[config.mk]
export PLATFORM = ihp-sg13g2
export DESIGN_NAME = udp_encoder
export DESIGN_NICKNAME = d
export VERILOG_FILES = /design/src/rtl/udp_encoder_pkg.sv /design/src/rtl/udp_tx_fifo.sv /design/src/rtl/udp_encoder.sv
export SDC_FILE = /design/constraint.sdc
export NUM_CORES = 1
export LEC_CHECK = 0
export ABC_AREA = 1
export BUFFER_PORTS_ARGS = -buffer_cell sg13g2_buf_4
export CAP_MARGIN = 20
export CORE_AREA = 35 35 370 373
export DETAILED_ROUTE_END_ITERATION = 7
export DIE_AREA = 0 0 405 408
export PLACE_DENSITY = 0.43
export SLEW_MARGIN = 20
export SYNTH_ARGS = -nofsm -noshare
export SYNTH_HDL_FRONTEND = slang
export SYNTH_SLANG_ARGS = --single-unit
[constraint.sdc]
create_clock -name clk_i -period 1.6 [get_ports clk_i]
set_clock_uncertainty 0.15 [all_clocks]
set_input_delay 0.24 -clock clk_i [delete_from_list [all_inputs] [get_ports clk_i]]
set_output_delay 0.24 -clock clk_i [all_outputs]
set_load 0.1 [all_outputs]
[src/rtl/udp_encoder_pkg.sv]
// Shared definitions for the UDP transmit framer and its receive-side counterpart.
// Gray-coded FSM states, frame geometry and message-type codes.
package udp_encoder_pkg;

  localparam logic [2:0] S_IDLE = 3'b000;
  localparam logic [2:0] S_REQ  = 3'b001;
  localparam logic [2:0] S_HDR  = 3'b011;
  localparam logic [2:0] S_DATA = 3'b010;
  localparam logic [2:0] S_DONE = 3'b110;

  localparam int unsigned UDP_HDR_LEN = 8;
  localparam int unsigned WORD_BYTES  = 9;

  // Message-type codes understood by both the TX framer and the RX decoder.
  typedef enum logic [1:0] {
    MSG_NONE = 2'd0,
    MSG_DATA = 2'd1,
    MSG_CTRL = 2'd2,
    MSG_ACK  = 2'd3
  } udp_msg_e;

  function automatic logic [15:0] udp_len(input int unsigned words);
    return 16'(UDP_HDR_LEN + WORD_BYTES * words);
  endfunction

endpackage

[src/rtl/udp_tx_fifo.sv]
// Word FIFO ahead of the UDP framer; registered full/empty/count and a registered ready.
// DEPTH must be a power of two and at least 2 so pointers wrap naturally.
module udp_tx_fifo #(
  parameter int unsigned DEPTH = 4,
  parameter int unsigned W     = 72
) (
  input  logic                       clk_i,
  input  logic                       rst_n_i,
  input  logic                       push_i,
  input  logic [W-1:0]               data_i,
  input  logic                       pop_i,
  output logic [W-1:0]               data_o,
  output logic [$clog2(DEPTH):0]     count_o,
  output logic                       rdy_o
);

  localparam int unsigned AW = $clog2(DEPTH);
  localparam logic [AW:0] FULL_CNT = (AW+1)'(DEPTH);

  logic [W-1:0]  mem_q [DEPTH];
  logic [AW-1:0] wr_ptr_q, rd_ptr_q;
  logic [AW:0]   count_q, count_d;
  logic          full_q, empty_q, rdy_q;
  logic          do_push, do_pop;

  assign do_push = push_i & ~full_q;
  assign do_pop  = pop_i & ~empty_q;

  always_comb begin
    count_d = count_q;
    case ({do_push, do_pop})
      2'b10:   count_d = count_q + 1'b1;
      2'b01:   count_d = count_q - 1'b1;
      default: count_d = count_q;
    endcase
  end

  always_ff @(posedge clk_i or negedge rst_n_i) begin
    if (!rst_n_i) begin
      wr_ptr_q <= '0;
      rd_ptr_q <= '0;
      count_q  <= '0;
      full_q   <= 1'b0;
      empty_q  <= 1'b1;
      rdy_q    <= 1'b0;
    end else begin
      if (do_push) wr_ptr_q <= wr_ptr_q + 1'b1;
      if (do_pop)  rd_ptr_q <= rd_ptr_q + 1'b1;
      count_q <= count_d;
      full_q  <= (count_d == FULL_CNT);
      empty_q <= (count_d == '0);
      rdy_q   <= (count_d != FULL_CNT);
    end
  end

  // Storage is not reset; stale entries are unreachable once the pointers clear.
  always_ff @(posedge clk_i) begin
    if (do_push) mem_q[wr_ptr_q] <= data_i;
  end

  assign data_o  = mem_q[rd_ptr_q];
  assign count_o = count_q;
  assign rdy_o   = rdy_q;

endmodule

[src/rtl/udp_encoder.sv]
// Transmit-side UDP framer: buffers 72-bit words and streams one datagram per WORDS_PER_PKT words
// byte-serially (8-byte header, then payload MSB byte first).
//
// state  | meaning
// IDLE   | wait until a full datagram of words is buffered
// REQ    | udp_req_o high, waiting for the IP encoder grant
// HDR    | emit the 8 header bytes
// DATA   | emit 9 bytes per payload word, popping each word on its first byte
// DONE   | one-cycle udp_done_o pulse, no data
module udp_encoder #(
  parameter logic [15:0] SRC_UDP_PORT  = 16'd10_001,
  parameter int unsigned WORDS_PER_PKT = 1,
  parameter int unsigned FIFO_DEPTH    = 4
) (
  input  logic        clk_i,
  input  logic        rst_n_i,
  input  logic [71:0] in_data_i,
  input  logic        in_data_vld_i,
  output logic        in_data_rdy_o,
  input  logic [15:0] dst_port_i,
  output logic        udp_req_o,
  input  logic        udp_ack_i,
  output logic [15:0] udp_len_o,
  output logic [7:0]  out_data_o,
  output logic        out_data_vld_o,
  output logic        udp_done_o
);
  import udp_encoder_pkg::*;

  localparam int unsigned   CW        = $clog2(FIFO_DEPTH) + 1;
  localparam logic [15:0]   LEN       = udp_len(WORDS_PER_PKT);
  localparam logic [CW-1:0] PKT_WORDS = CW'(WORDS_PER_PKT);
  localparam logic [7:0]    LAST_WORD = 8'(WORDS_PER_PKT - 1);
  localparam logic [3:0]    LAST_HDR  = 4'(UDP_HDR_LEN - 1);
  localparam logic [3:0]    LAST_BYTE = 4'(WORD_BYTES - 1);

  logic [2:0]    state_q, state_d;
  logic [15:0]   dst_q, dst_d;
  logic [3:0]    byte_cnt_q, byte_cnt_d;
  logic [7:0]    word_cnt_q, word_cnt_d;
  logic [71:0]   shift_q, shift_d;
  logic          fifo_push, fifo_pop;
  logic [71:0]   fifo_head;
  logic [CW-1:0] fifo_count;
  logic [7:0]    hdr_byte;

  assign fifo_push = in_data_vld_i & in_data_rdy_o;

  udp_tx_fifo #(
    .DEPTH (FIFO_DEPTH),
    .W     (72)
  ) u_fifo (
    .clk_i   (clk_i),
    .rst_n_i (rst_n_i),
    .push_i  (fifo_push),
    .data_i  (in_data_i),
    .pop_i   (fifo_pop),
    .data_o  (fifo_head),
    .count_o (fifo_count),
    .rdy_o   (in_data_rdy_o)
  );

  // Checksum bytes are zero: the UDP checksum is not computed.
  always_comb begin
    hdr_byte = 8'h00;
    case (byte_cnt_q[2:0])
      3'd0:    hdr_byte = SRC_UDP_PORT[15:8];
      3'd1:    hdr_byte = SRC_UDP_PORT[7:0];
      3'd2:    hdr_byte = dst_q[15:8];
      3'd3:    hdr_byte = dst_q[7:0];
      3'd4:    hdr_byte = LEN[15:8];
      3'd5:    hdr_byte = LEN[7:0];
      default: hdr_byte = 8'h00;
    endcase
  end

  always_comb begin
    state_d        = state_q;
    dst_d          = dst_q;
    byte_cnt_d     = byte_cnt_q;
    word_cnt_d     = word_cnt_q;
    shift_d        = shift_q;
    fifo_pop       = 1'b0;
    out_data_o     = 8'h00;
    out_data_vld_o = 1'b0;
    case (state_q)
      S_IDLE: begin
        if (fifo_count >= PKT_WORDS) begin
          dst_d   = dst_port_i;
          state_d = S_REQ;
        end
      end
      S_REQ: begin
        if (udp_ack_i) begin
          state_d    = S_HDR;
          byte_cnt_d = 4'd0;
          word_cnt_d = 8'd0;
        end
      end
      S_HDR: begin
        out_data_vld_o = 1'b1;
        out_data_o     = hdr_byte;
        if (byte_cnt_q == LAST_HDR) begin
          byte_cnt_d = 4'd0;
          state_d    = S_DATA;
        end else begin
          byte_cnt_d = byte_cnt_q + 4'd1;
        end
      end
      S_DATA: begin
        out_data_vld_o = 1'b1;
        // The head word is driven straight from the FIFO on its first byte, then shifted out.
        if (byte_cnt_q == 4'd0) begin
          fifo_pop   = 1'b1;
          out_data_o = fifo_head[71:64];
          shift_d    = {fifo_head[63:0], 8'h00};
        end else begin
          out_data_o = shift_q[71:64];
          shift_d    = {shift_q[63:0], 8'h00};
        end
        if (byte_cnt_q == LAST_BYTE) begin
          byte_cnt_d = 4'd0;
          if (word_cnt_q == LAST_WORD) state_d = S_DONE;
          else                         word_cnt_d = word_cnt_q + 8'd1;
        end else begin
          byte_cnt_d = byte_cnt_q + 4'd1;
        end
      end
      S_DONE:  state_d = S_IDLE;
      default: state_d = S_IDLE;
    endcase
  end

  always_ff @(posedge clk_i or negedge rst_n_i) begin
    if (!rst_n_i) begin
      state_q    <= S_IDLE;
      dst_q      <= 16'h0000;
      byte_cnt_q <= 4'd0;
      word_cnt_q <= 8'd0;
      shift_q    <= 72'h0;
    end else begin
      state_q    <= state_d;
      dst_q      <= dst_d;
      byte_cnt_q <= byte_cnt_d;
      word_cnt_q <= word_cnt_d;
      shift_q    <= shift_d;
    end
  end

  assign udp_req_o  = (state_q == S_REQ);
  assign udp_len_o  = udp_req_o ? LEN : 16'h0000;
  assign udp_done_o = (state_q == S_DONE);

endmodule
==> run metrics, run 1 <==
Worst Path Arrival about 1.3 ns; VDD IR-drop max 31.7 mV; Startpoint Class flip-flop; Compound-Gate Fraction of Synth Area 20.4%; post-synthesis instance area between 30,000 and 40,000 um^2; Least-Margin Pin Slew 0.251 ns; H-Tree Depth 3; worst reg2reg path startpoint byte_cnt_q[2]; largest net degree at the start of global routing 9; number of port buffers around 110; # Taps 0; crit-path cells inv_4 -> nor3_2 -> buf_2 -> buf_1 -> a22oi_1 -> o21ai_1 -> buf_8; share of post-route cells with drive strength above 1 between 10 and 15%; setup ws final -0.0801 ns; First-pass DRT Iterations 4; family with the most delay on the worst path buffers and inverters; # fillers about 7,000; RSZ-0062 raised after global routing yes; Fin. Hold Viols 0; synthesized netlist cell count ~2,100; post-route minimum period 1.68 ns; Final period util 105%; # IOs 120; pre-CTS setup slack -0.00276 ns; mux share of post-synthesis cell area less than 1%; Initial Utilization between 20% and 30%; DRC Markers 0; antenna violations before repair 0; max-cap viol count 0; min-delay worst type in -> reg; crit-path max FO 5; Bufs on Longest Clock Path 3; total die area ~170,000 um^2; clk root buf buf_16; Post-Route WL roughly 70,000 um; CTS tree done; WS Path Type reg -> out; commonest non-fill, non-tap cell in the layout o21ai_1; Crit path depth 7; #FFs+latches synth 393; Die Ht 408 um; gr ovfl total 0; crit path from byte_cnt_q[1]; Req. time, crit path roughly 1.2 ns; Rel. slew slack between 80% and 90%; wire length of the first global-routing pass 110,000 um; yosys warns 1; cts bufs inserted around 60; Max Transition Viols Final 0; CTS sink count roughly 390; final net count 2,866; XOR/XNOR share of the synthesized area less than 1%; Power Total around 44 mW; Clk Latency, worst-skew pair 0.30 ns; Fmax achieved between 500 and 600 MHz; antenna viol nets, final 0; DPL Wire Length around 56,000 um; DR WL/cell about 26 um; most frequent cells in the layout o21ai_1 (491), nand2_1 (392), dfrbpq_1 (386); hold path depth 3; routed vias roughly 15,000; pwr dens 1010 nW/um^2; hold_sp in_data_i[63]; Die Span X 405 um; placement row count a little under 90; Cell variety after synth 31; max-fanout violation count 0; total track usage 5.61%; Seq/Total Area, Yosys 57.7%; Finish-stage setup viols 8; status finished, violations left; Layout area overhead 29.1%; simple-gate share of the synthesized area 12.6%; RD Place Congestion around 0.5; # diodes 0; vias in the first global route roughly 16,000; Core ar. 111,000 um^2; Clk pin slew, worst setup/hold paths about 0.030 ns; Buf/Inv on CP 4; number of DRC markers in iteration 0 about 460; Worst Reg-to-Reg Cells 9; via-per-instance ratio about 5.4; largest family of logic cells by synthesized area compound AO/OA/AOI/OAI gates; total negative slack -0.396 ns; failing checks setup timing; Crit-path slowest cell dfrbpq_2; Worst path max stage delay 0.21 ns; CP Capture Type output port; Leak around 4500 nW; Syn Area/Cell around 16 um^2
## report_power, final
part           switching, mW  total, mW  internal (mW)
combinational           8.04       13.4           5.33
sequential              1.53       21.2           19.7
clock                   3.07       9.06           5.99
total                   12.6       43.6           31.0
## cell usage after synthesis (all sizes together)
library cell | instances | area, um^2
o21ai | 491 | 4450
nand4 | 1 | 10.9
tielo | 1 | 7.26
xor2 | 1 | 14.5
xnor2 | 4 | 58.1
a221oi | 1 | 14.5
a21oi | 170 | 1550
nand3b | 1 | 12.7
nor3 | 6 | 61.7
buf | 163 | 1370
tiehi | 1 | 7.26
nand2 | 400 | 2910
nor2b | 8 | 76.2
a22oi | 68 | 738
and2 | 1 | 9.07
mux2 | 16 | 290
nor2 | 96 | 722
dfrbpq | 393 | 19300
nand3 | 29 | 263
inv | 245 | 1340
nand2b | 13 | 118
a21o | 4 | 50.8
## registers in the layout, indices dropped and copies added (netlist names)
signal,flops
byte_cnt_q,4
dst_q,16
shift_q,64
state_q,3
u_fifo.count_o,3
u_fifo.empty_q,1
u_fifo.full_q,1
u_fifo.mem_q,288
u_fifo.rd_ptr_q,2
u_fifo.rdy_o,1
u_fifo.wr_ptr_q,2
word_cnt_q,8
## repair_timing
item / 4_1_cts / 5_1_grt
setup buffers: 10 / 5
pin swaps: 12 / 14
setup endpoints to repair: 12 / 50
hold buffers: 53 / 2
hold endpoints to repair: 136 / 2
gates resized for setup: 41 / 26
gates cloned: 0 / 0
## routing by layer
metal / routed length (um) / global-route usage [%] / vias up / part of all wire [%]
Metal1: - / - / 8280 / -
Metal2: 37800 / 13.1 / 6725 / 53
Metal3: 32900 / 9.64 / 110 / 46
Metal4: 840 / 0 / 0 / 1.2
Metal5: 0 / 0 / - / 0
## worst paths after layout
path / endpoint / slack, ns
worst max register to register: shift_q[27] / 0.12
worst max-delay path: out_data_o[7] / -0.08
min in group asynchronous: u_fifo.wr_ptr_q[0] / 0.18
max in group asynchronous: dst_q[7] / 0.81
worst min-delay path: u_fifo.mem_q[1][63] / 0.06
worst min register to register: u_fifo.mem_q[1][45] / 0.13
## layout make-up
| cell class | count | area (um^2) | share of cell area (%) |
|---|---|---|---|
| clock buffer | 66 | 2990 | 6.95 |
| multi-input combinational | 1310 | 11400 | 26.5 |
| timing repair buffer | 463 | 5810 | 13.5 |
| inverter | 245 | 1360 | 3.17 |
| clock inverter | 1 | 5.44 | 0.0126 |
| sequential | 393 | 19300 | 44.7 |
| tie | 302 | 2190 | 5.09 |
## per-stage QoR
step | cell area, um^2 | hold WS [ns] | utilization (%) | cells
final | 43100 | 0.0581 | 38.7 | 2780
after global routing | 43100 | 0.00164 | 38.7 | 2780
after CTS | 42900 | 0.00201 | 38.5 | 2774
after detailed placement | 38700 | 0.127 | 34.8 | 2644
after global placement | 38700 | 0.126 | 34.8 | 2644
after floorplan | 35500 | 0.116 | - | 2413
## worst register-to-register path, delay by kind of cell, from the launching register on
| kind | cells | stage delay, ns |
|---|---|---|
| AO/OA/AOI/OAI | 2 | 0.19 |
| AND/OR/NAND/NOR | 2 | 0.22 |
| flip-flops | 1 | 0.20 |
| buffers and inverters | 5 | 0.59 |
## logic make-up after synthesis
group	after synthesis
buffers and inverters	408
other	2
AND/OR/NAND/NOR	555
multiplexers	16
flip-flops	393
XOR/XNOR	5
AO/OA/AOI/OAI	734
No activity file was read; power rests on OpenSTA's default activity.
==> inputs of run 2 (changes only) <==
Settings changed: PLACE_DENSITY 0.43 to default, PLACE_DENSITY_LB_ADDON from default to 0.3.
==> run 2 against run 1 <==
Against the previous run:
- the flow still finishes with violations (setup timing)
- hold slack got worse by 0.013 ns
- via count rose by 1.4%
- non-clock buffer count fell by 12
- cell count fell by 0.43%
- flip-flop and latch count did not move
- global-route usage fell by 0.13 points
- combinational power fell by 4%
- sequential power barely moved
- die area did not move
- critical path type unchanged
- critical endpoint is now out_data_o[4]
- largest power group unchanged
==> run metrics, run 2 (synthesized netlist as in run 1, its figures left out) <==
status finished, violations left (unchanged); failing checks setup timing (unchanged); max-fanout violation count 0 (unchanged); Min-Delay Endpoint u_fifo.mem_q[1][61] (was u_fifo.mem_q[1][63]); Core ar. 111,000 um^2 (unchanged); Req. time, crit path 1.21 ns (about the same); total track usage 5.48% (was 5.61%); Final period util 106% (was 105%); Least-Margin Pin Slew 0.271 ns (was 0.251 ns); hold_sp in_data_i[61] (was in_data_i[63]); Rel. slew slack 89.2% (was 90.0%); biggest regs u_fifo.mem_q: 288 flops, shift_q: 64 flops, dst_q: 16 flops (unchanged); total die area 165,000 um^2 (unchanged); antenna viol nets, final 0 (unchanged); vias in the first global route 16,067 (was 16,368); CP Capture Type output port (unchanged); Bufs on Longest Clock Path 3 (unchanged); # IOs 120 (unchanged); # Taps 0 (unchanged); # diodes 0 (unchanged); max-cap viol count 0 (unchanged); hold path depth 3 (unchanged); most frequent cells in the layout o21ai_1 (491), nand2_1 (392), dfrbpq_1 (387) (was o21ai_1 (491), nand2_1 (392), dfrbpq_1 (386)); pwr dens 1020 nW/um^2 (was 1010 nW/um^2); largest net degree at the start of global routing 9 (unchanged); Max Transition Viols Final 0 (unchanged); GR Util Metal4 0.0755% (was 0%); First-pass DRT Iterations 4 (unchanged); Post-Route WL 70,800 um (was 71,600 um); number of port buffers 105 (unchanged); share of post-route cells with drive strength above 1 11.5% (was 12.8%); utilization after layout 38.2% (was 38.7%); CTS sink count 393 (unchanged); Initial Utilization 30.0% (unchanged); RSZ-0062 raised after global routing yes (unchanged); VDD IR-drop max 29.0 mV (was 31.7 mV); via-per-instance ratio 5.54 (was 5.44); worst reg2reg path startpoint byte_cnt_q[0] (was byte_cnt_q[2]); Layout area overhead 27.3% (was 29.1%); antenna violations before repair 0 (unchanged); Startpoint Class flip-flop (unchanged); RD Place Congestion 0.493 (was 0.502); Metal2 usage 13.6% (was 13.1%); gr ovfl total 0 (unchanged); Clk Latency, worst-skew pair 0.29 ns (was 0.30 ns); CTS tree done (unchanged); Clk pin slew, worst setup/hold paths 0.03 ns (about the same); Finish-stage setup viols 8 (unchanged); routed vias 15,325 (was 15,115); Hold Slack 0.0454 ns (was 0.0581 ns); DRC Markers 0 (unchanged); max FFs per register 288 (unchanged); setup ws final -0.0976 ns (was -0.0801 ns); crit-path max FO 6 (was 5); Critical R2R Capture shift_q[50] (was shift_q[27]); post-route minimum period 1.70 ns (was 1.68 ns); placement row count 88 (unchanged); cts bufs inserted 59 (unchanged); design area 42,500 um^2 (was 43,100 um^2); Top Usage Layer GRT Metal2 (unchanged); WS Path Type reg -> out (unchanged); Reg2Reg Setup Slack 0.09 ns (was 0.12 ns); total negative slack -0.492 ns (was -0.396 ns); DR WL/cell 25.6 um (was 25.7 um); Top reg by flops u_fifo.mem_q (unchanged); Fmax achieved 589 MHz (was 595 MHz); Placement Cell Area 38,200 um^2 (was 38,700 um^2); Leak 4550 nW (was 4520 nW); final net count 2,854 (was 2,866); wire length of the first global-routing pass 109,000 um (was 110,000 um); clk root buf buf_16 (unchanged); H-Tree Depth 3 (unchanged); number of DRC markers in iteration 0 691 (was 459); commonest non-fill, non-tap cell in the layout o21ai_1 (unchanged); Die Ht 408 um (unchanged); Fin. Hold Viols 0 (unchanged); min-delay worst type in -> reg (unchanged); Metal3 usage 8.71% (was 9.64%); DPL Wire Length 55,100 um (was 56,000 um); Worst Reg-to-Reg Cells 9 (unchanged); Die Span X 405 um (unchanged); Worst Path Arrival 1.31 ns (was 1.29 ns)
==> run 2: changes by cell type in the layout (fill, tap and decap cells not counted), sizes merged <==
cell / before / now
dlygate4sd3: 55 / 50
buf: 474 / 467
==> run 2: cell type report <==
class / instances / area [um^2]
Clock buffer: 66 / 2990
Multi-Input combinational cell: 1310 / 11400
Tie cell: 302 / 2190
Fill cell: 7054 / 68800
Sequential cell: 393 / 19300
Inverter: 245 / 1360
Clock inverter: 1 / 5.44
Timing Repair Buffer: 451 / 5210
==> run 2: worst max-delay path: stages, from the launching register on <==
cell and delay [ns]:
dfrbpq_1 0.18, buf_2 0.09, nor3_2 0.13, buf_2 0.14, buf_1 0.08, a221oi_1 0.07
o21ai_1 0.17, buf_8 0.16
==> run 2: power breakdown <==
group	internal [mW]	switching [mW]	total [mW]
sequential	19.7	1.55	21.2
clock	5.99	3.03	9.02
combinational	4.94	8.00	12.9
total	30.6	12.6	43.2
==> run 2: how the worst max path moves through the flow <==
stage,from,to,slack (ns),cells past startpoint
after floorplan,byte_cnt_q[1],out_data_o[4],-0.09,4
after global placement,byte_cnt_q[2],out_data_o[2],0.1,7
after detailed placement,in_data_vld_i,u_fifo.mem_q[1][11],0.03,9
after CTS,byte_cnt_q[2],out_data_o[2],-0.13,7
after global routing,byte_cnt_q[2],out_data_o[3],-0.20,7
final,byte_cnt_q[2],out_data_o[4],-0.1,7
==> run 2: per-stage QoR <==
step / instances / setup WS (ns) / power [mW]
detailed placement: 2630 / 0.0343 / 33.7
finish: 2768 / -0.0976 / 43.2
global placement: 2629 / 0.0971 / 33.3
floorplan: 2413 / -0.0884 / 29.2
CTS: 2741 / -0.131 / 43.3
global route: 2768 / -0.201 / 45.7
==> run 2: per-layer routing <==
metal   vias to the layer above  wire, um
Metal3                      188     30300
Metal4                        0      1170
Metal2                     6873     39400
Metal1                     8264         -
Metal5                        -         0
==> run 2: repair_timing <==
item / 4_1_cts / 5_1_grt
pin swaps: 17 / 18
gates resized for setup: 39 / 23
hold buffers: 26 / 24
setup endpoints to repair: 8 / 33
setup buffers: 18 / 6
hold endpoints to repair: 40 / 52
==> inputs of run 3 (changes only) <==
Settings changed: CORE_AREA 35 35 370 373 to 35 35 276 279, DIE_AREA 0 0 405 408 to 0 0 311 314.
==> run 3 against run 2 <==
Against the previous run:
- the run still ends with setup timing unresolved
- first-iteration DRC count up 20%
- clock-buffer cell count unchanged
- core utilization up 36 points
- highest routed layer is now Metal5
==> run metrics, run 3 (synthesized netlist as in run 1, its figures left out) <==
status finished, violations left (unchanged); failing checks setup timing (unchanged); via-per-instance ratio 5.80 (was 5.54); post-route minimum period 1.85 ns (was 1.70 ns); VDD IR-drop max 25.7 mV (was 29.0 mV); Die Span X 311 um (was 405 um); number of port buffers 105 (unchanged); CTS tree done (unchanged); utilization after layout 74.6% (was 38.2%); max-cap viol count 0 (unchanged); Power Total 42.9 mW (was 43.2 mW); H-Tree Depth 3 (unchanged); Startpoint Class flip-flop (unchanged); most frequent cells in the layout o21ai_1 (491), nand2_1 (393), dfrbpq_1 (386) (was o21ai_1 (491), nand2_1 (392), dfrbpq_1 (387)); antenna viol nets, final 0 (unchanged); # Taps 0 (unchanged); Post-Route WL 68,500 um (was 70,800 um); min-delay worst type in -> reg (unchanged); First-pass DRT Iterations 5 (was 4); largest net degree at the start of global routing 9 (unchanged); WS Path Type reg -> out (unchanged); DR WL/cell 24.4 um (was 25.6 um); total die area 97,700 um^2 (was 165,000 um^2); Metal3 Routed Length 29,000 um (was 30,300 um); # diodes 0 (unchanged); Final period util 116% (was 106%); Top reg by flops u_fifo.mem_q (unchanged); DPL Wire Length 50,500 um (was 55,100 um); CTS sink count 393 (unchanged); Initial Utilization 58.1% (was 30.0%); vias in the first global route 16,103 (was 16,067); total negative slack -1.45 ns (was -0.492 ns); # IOs 120 (unchanged); RD Place Congestion 0.522 (was 0.493); gr ovfl total 0 (unchanged); max-fanout violation count 0 (unchanged); WL Metal2 36,300 um (was 39,400 um); Finish-stage setup viols 11 (was 8); Die Ht 314 um (was 408 um); Clk pin slew, worst setup/hold paths 0.03 ns (about the same); Metal4 WL post-DR 3180 um (was 1170 um); Rel. slew slack 89.7% (was 89.2%); crit-path max FO 6 (unchanged); Clk Latency, worst-skew pair 0.34 ns (was 0.29 ns); setup ws final -0.255 ns (was -0.0976 ns); Worst Path Arrival 1.46 ns (was 1.31 ns); Leak 1240 nW (was 4550 nW); antenna violations before repair 0 (unchanged); Fin. Hold Viols 0 (unchanged); Layout area overhead 28.4% (was 27.3%); Max Transition Viols Final 0 (unchanged); Least-Margin Pin Slew 0.259 ns (was 0.271 ns); cts bufs inserted 59 (unchanged); number of DRC markers in iteration 0 830 (was 691); wire length of the first global-routing pass 106,000 um (was 109,000 um); crit-path cells nor2_2 -> buf_1 -> nand3_1 -> buf_4 -> a21oi_1 -> nand2_2 -> o21ai_1 -> buf_8 (was buf_2 -> nor3_2 -> buf_2 -> buf_1 -> a221oi_1 -> o21ai_1 -> buf_8); CP Capture Type output port (unchanged); Core ar. 57,400 um^2 (was 111,000 um^2); commonest non-fill, non-tap cell in the layout o21ai_1 (unchanged); biggest regs u_fifo.mem_q: 288 flops, shift_q: 64 flops, dst_q: 16 flops (unchanged); placement row count 63 (was 88); Crit-path slowest cell dfrbpq_2 (was dfrbpq_1); pwr dens 1000 nW/um^2 (was 1020 nW/um^2); final net count 2,894 (was 2,854); Fmax achieved 539 MHz (was 589 MHz); share of post-route cells with drive strength above 1 11.1% (was 11.5%); Bufs on Longest Clock Path 3 (unchanged); DRC Markers 0 (unchanged); clk root buf buf_8 (was buf_16); total track usage 8.76% (was 5.48%); Worst path max stage delay 0.19 ns (was 0.18 ns); max FFs per register 288 (unchanged); Req. time, crit path 1.21 ns (about the same); routed vias 16,297 (was 15,325); RSZ-0062 raised after global routing yes (unchanged)
## run 3: cell types whose count changed in the layout (fill, tap and decap cells not counted), moves of 4 or more
cell           delta
buf_1            +10
buf_16            -7
buf_2             +8
buf_4            -11
buf_8             +4
dlygate4sd3_1    +36
## run 3: cell type report
cell class | instances | area, um^2
sequential | 393 | 19300
fill | 2438 | 14600
multi-input combinational | 1310 | 11400
timing repair buffer | 491 | 5750
clock buffer | 66 | 2800
tie | 302 | 2190
inverter | 245 | 1360
clock inverter | 1 | 5.44
## run 3: worst paths after layout
| kind | from | cells past startpoint | slack (ns) | endpoint |
|---|---|---|---|---|
| max | byte_cnt_q[0] | 8 | -0.25 | out_data_o[7] |
| min | in_data_i[23] | 3 | 0.03 | u_fifo.mem_q[3][23] |
| max reg2reg | byte_cnt_q[0] | 12 | -0.07 | u_fifo.empty_q |
| min reg2reg | u_fifo.mem_q[1][65] | 2 | 0.14 | u_fifo.mem_q[1][65] |
| max in group asynchronous | rst_n_i | 4 | 0.47 | u_fifo.rdy_o |
| min in group asynchronous | rst_n_i | 2 | 0.34 | u_fifo.full_q |
## run 3: worst max-delay path: cells and delay by family (launching register included)
family / cells / cell delay [ns]
simple gates: 3 / 0.30
buf+inv: 3 / 0.40
flops: 1 / 0.19
compound gates: 2 / 0.24
## run 3: what timing repair did
item                                   CTS  global route
pin swaps                               10            16
setup buffers                            9            20
gates cloned                             0             0
setup endpoints to repair               17            32
hold buffers                            84             2
endpoints found under the hold margin  240             2
resized for setup                       43            23
## run 3: metal layers
metal	vias to the layer above	global-route usage [%]	part of all wire [%]
Metal5	-	0	0.073
Metal4	6	0.173	4.6
Metal3	492	13.6	42
Metal2	7471	22.1	53
Metal1	8328	-	-
## run 3: power breakdown
part | internal, mW | switching [mW]
clock network | 5.55 | 2.88
logic | 5.00 | 8.22
registers | 19.7 | 1.61
total | 30.2 | 12.7
## run 3: metrics by stage
step                      cells  setup slack [ns]  hold slack [ns]  area, um^2
final                      2808            -0.255           0.0314       42800
after global placement     2627           -0.0866            0.126       38000
after floorplan            2413           -0.0884            0.116       35500
after detailed placement   2627           -0.0850            0.131       38000
after global routing       2808            -0.337          0.00397       42800
after CTS                  2787            -0.157         0.000125       42500
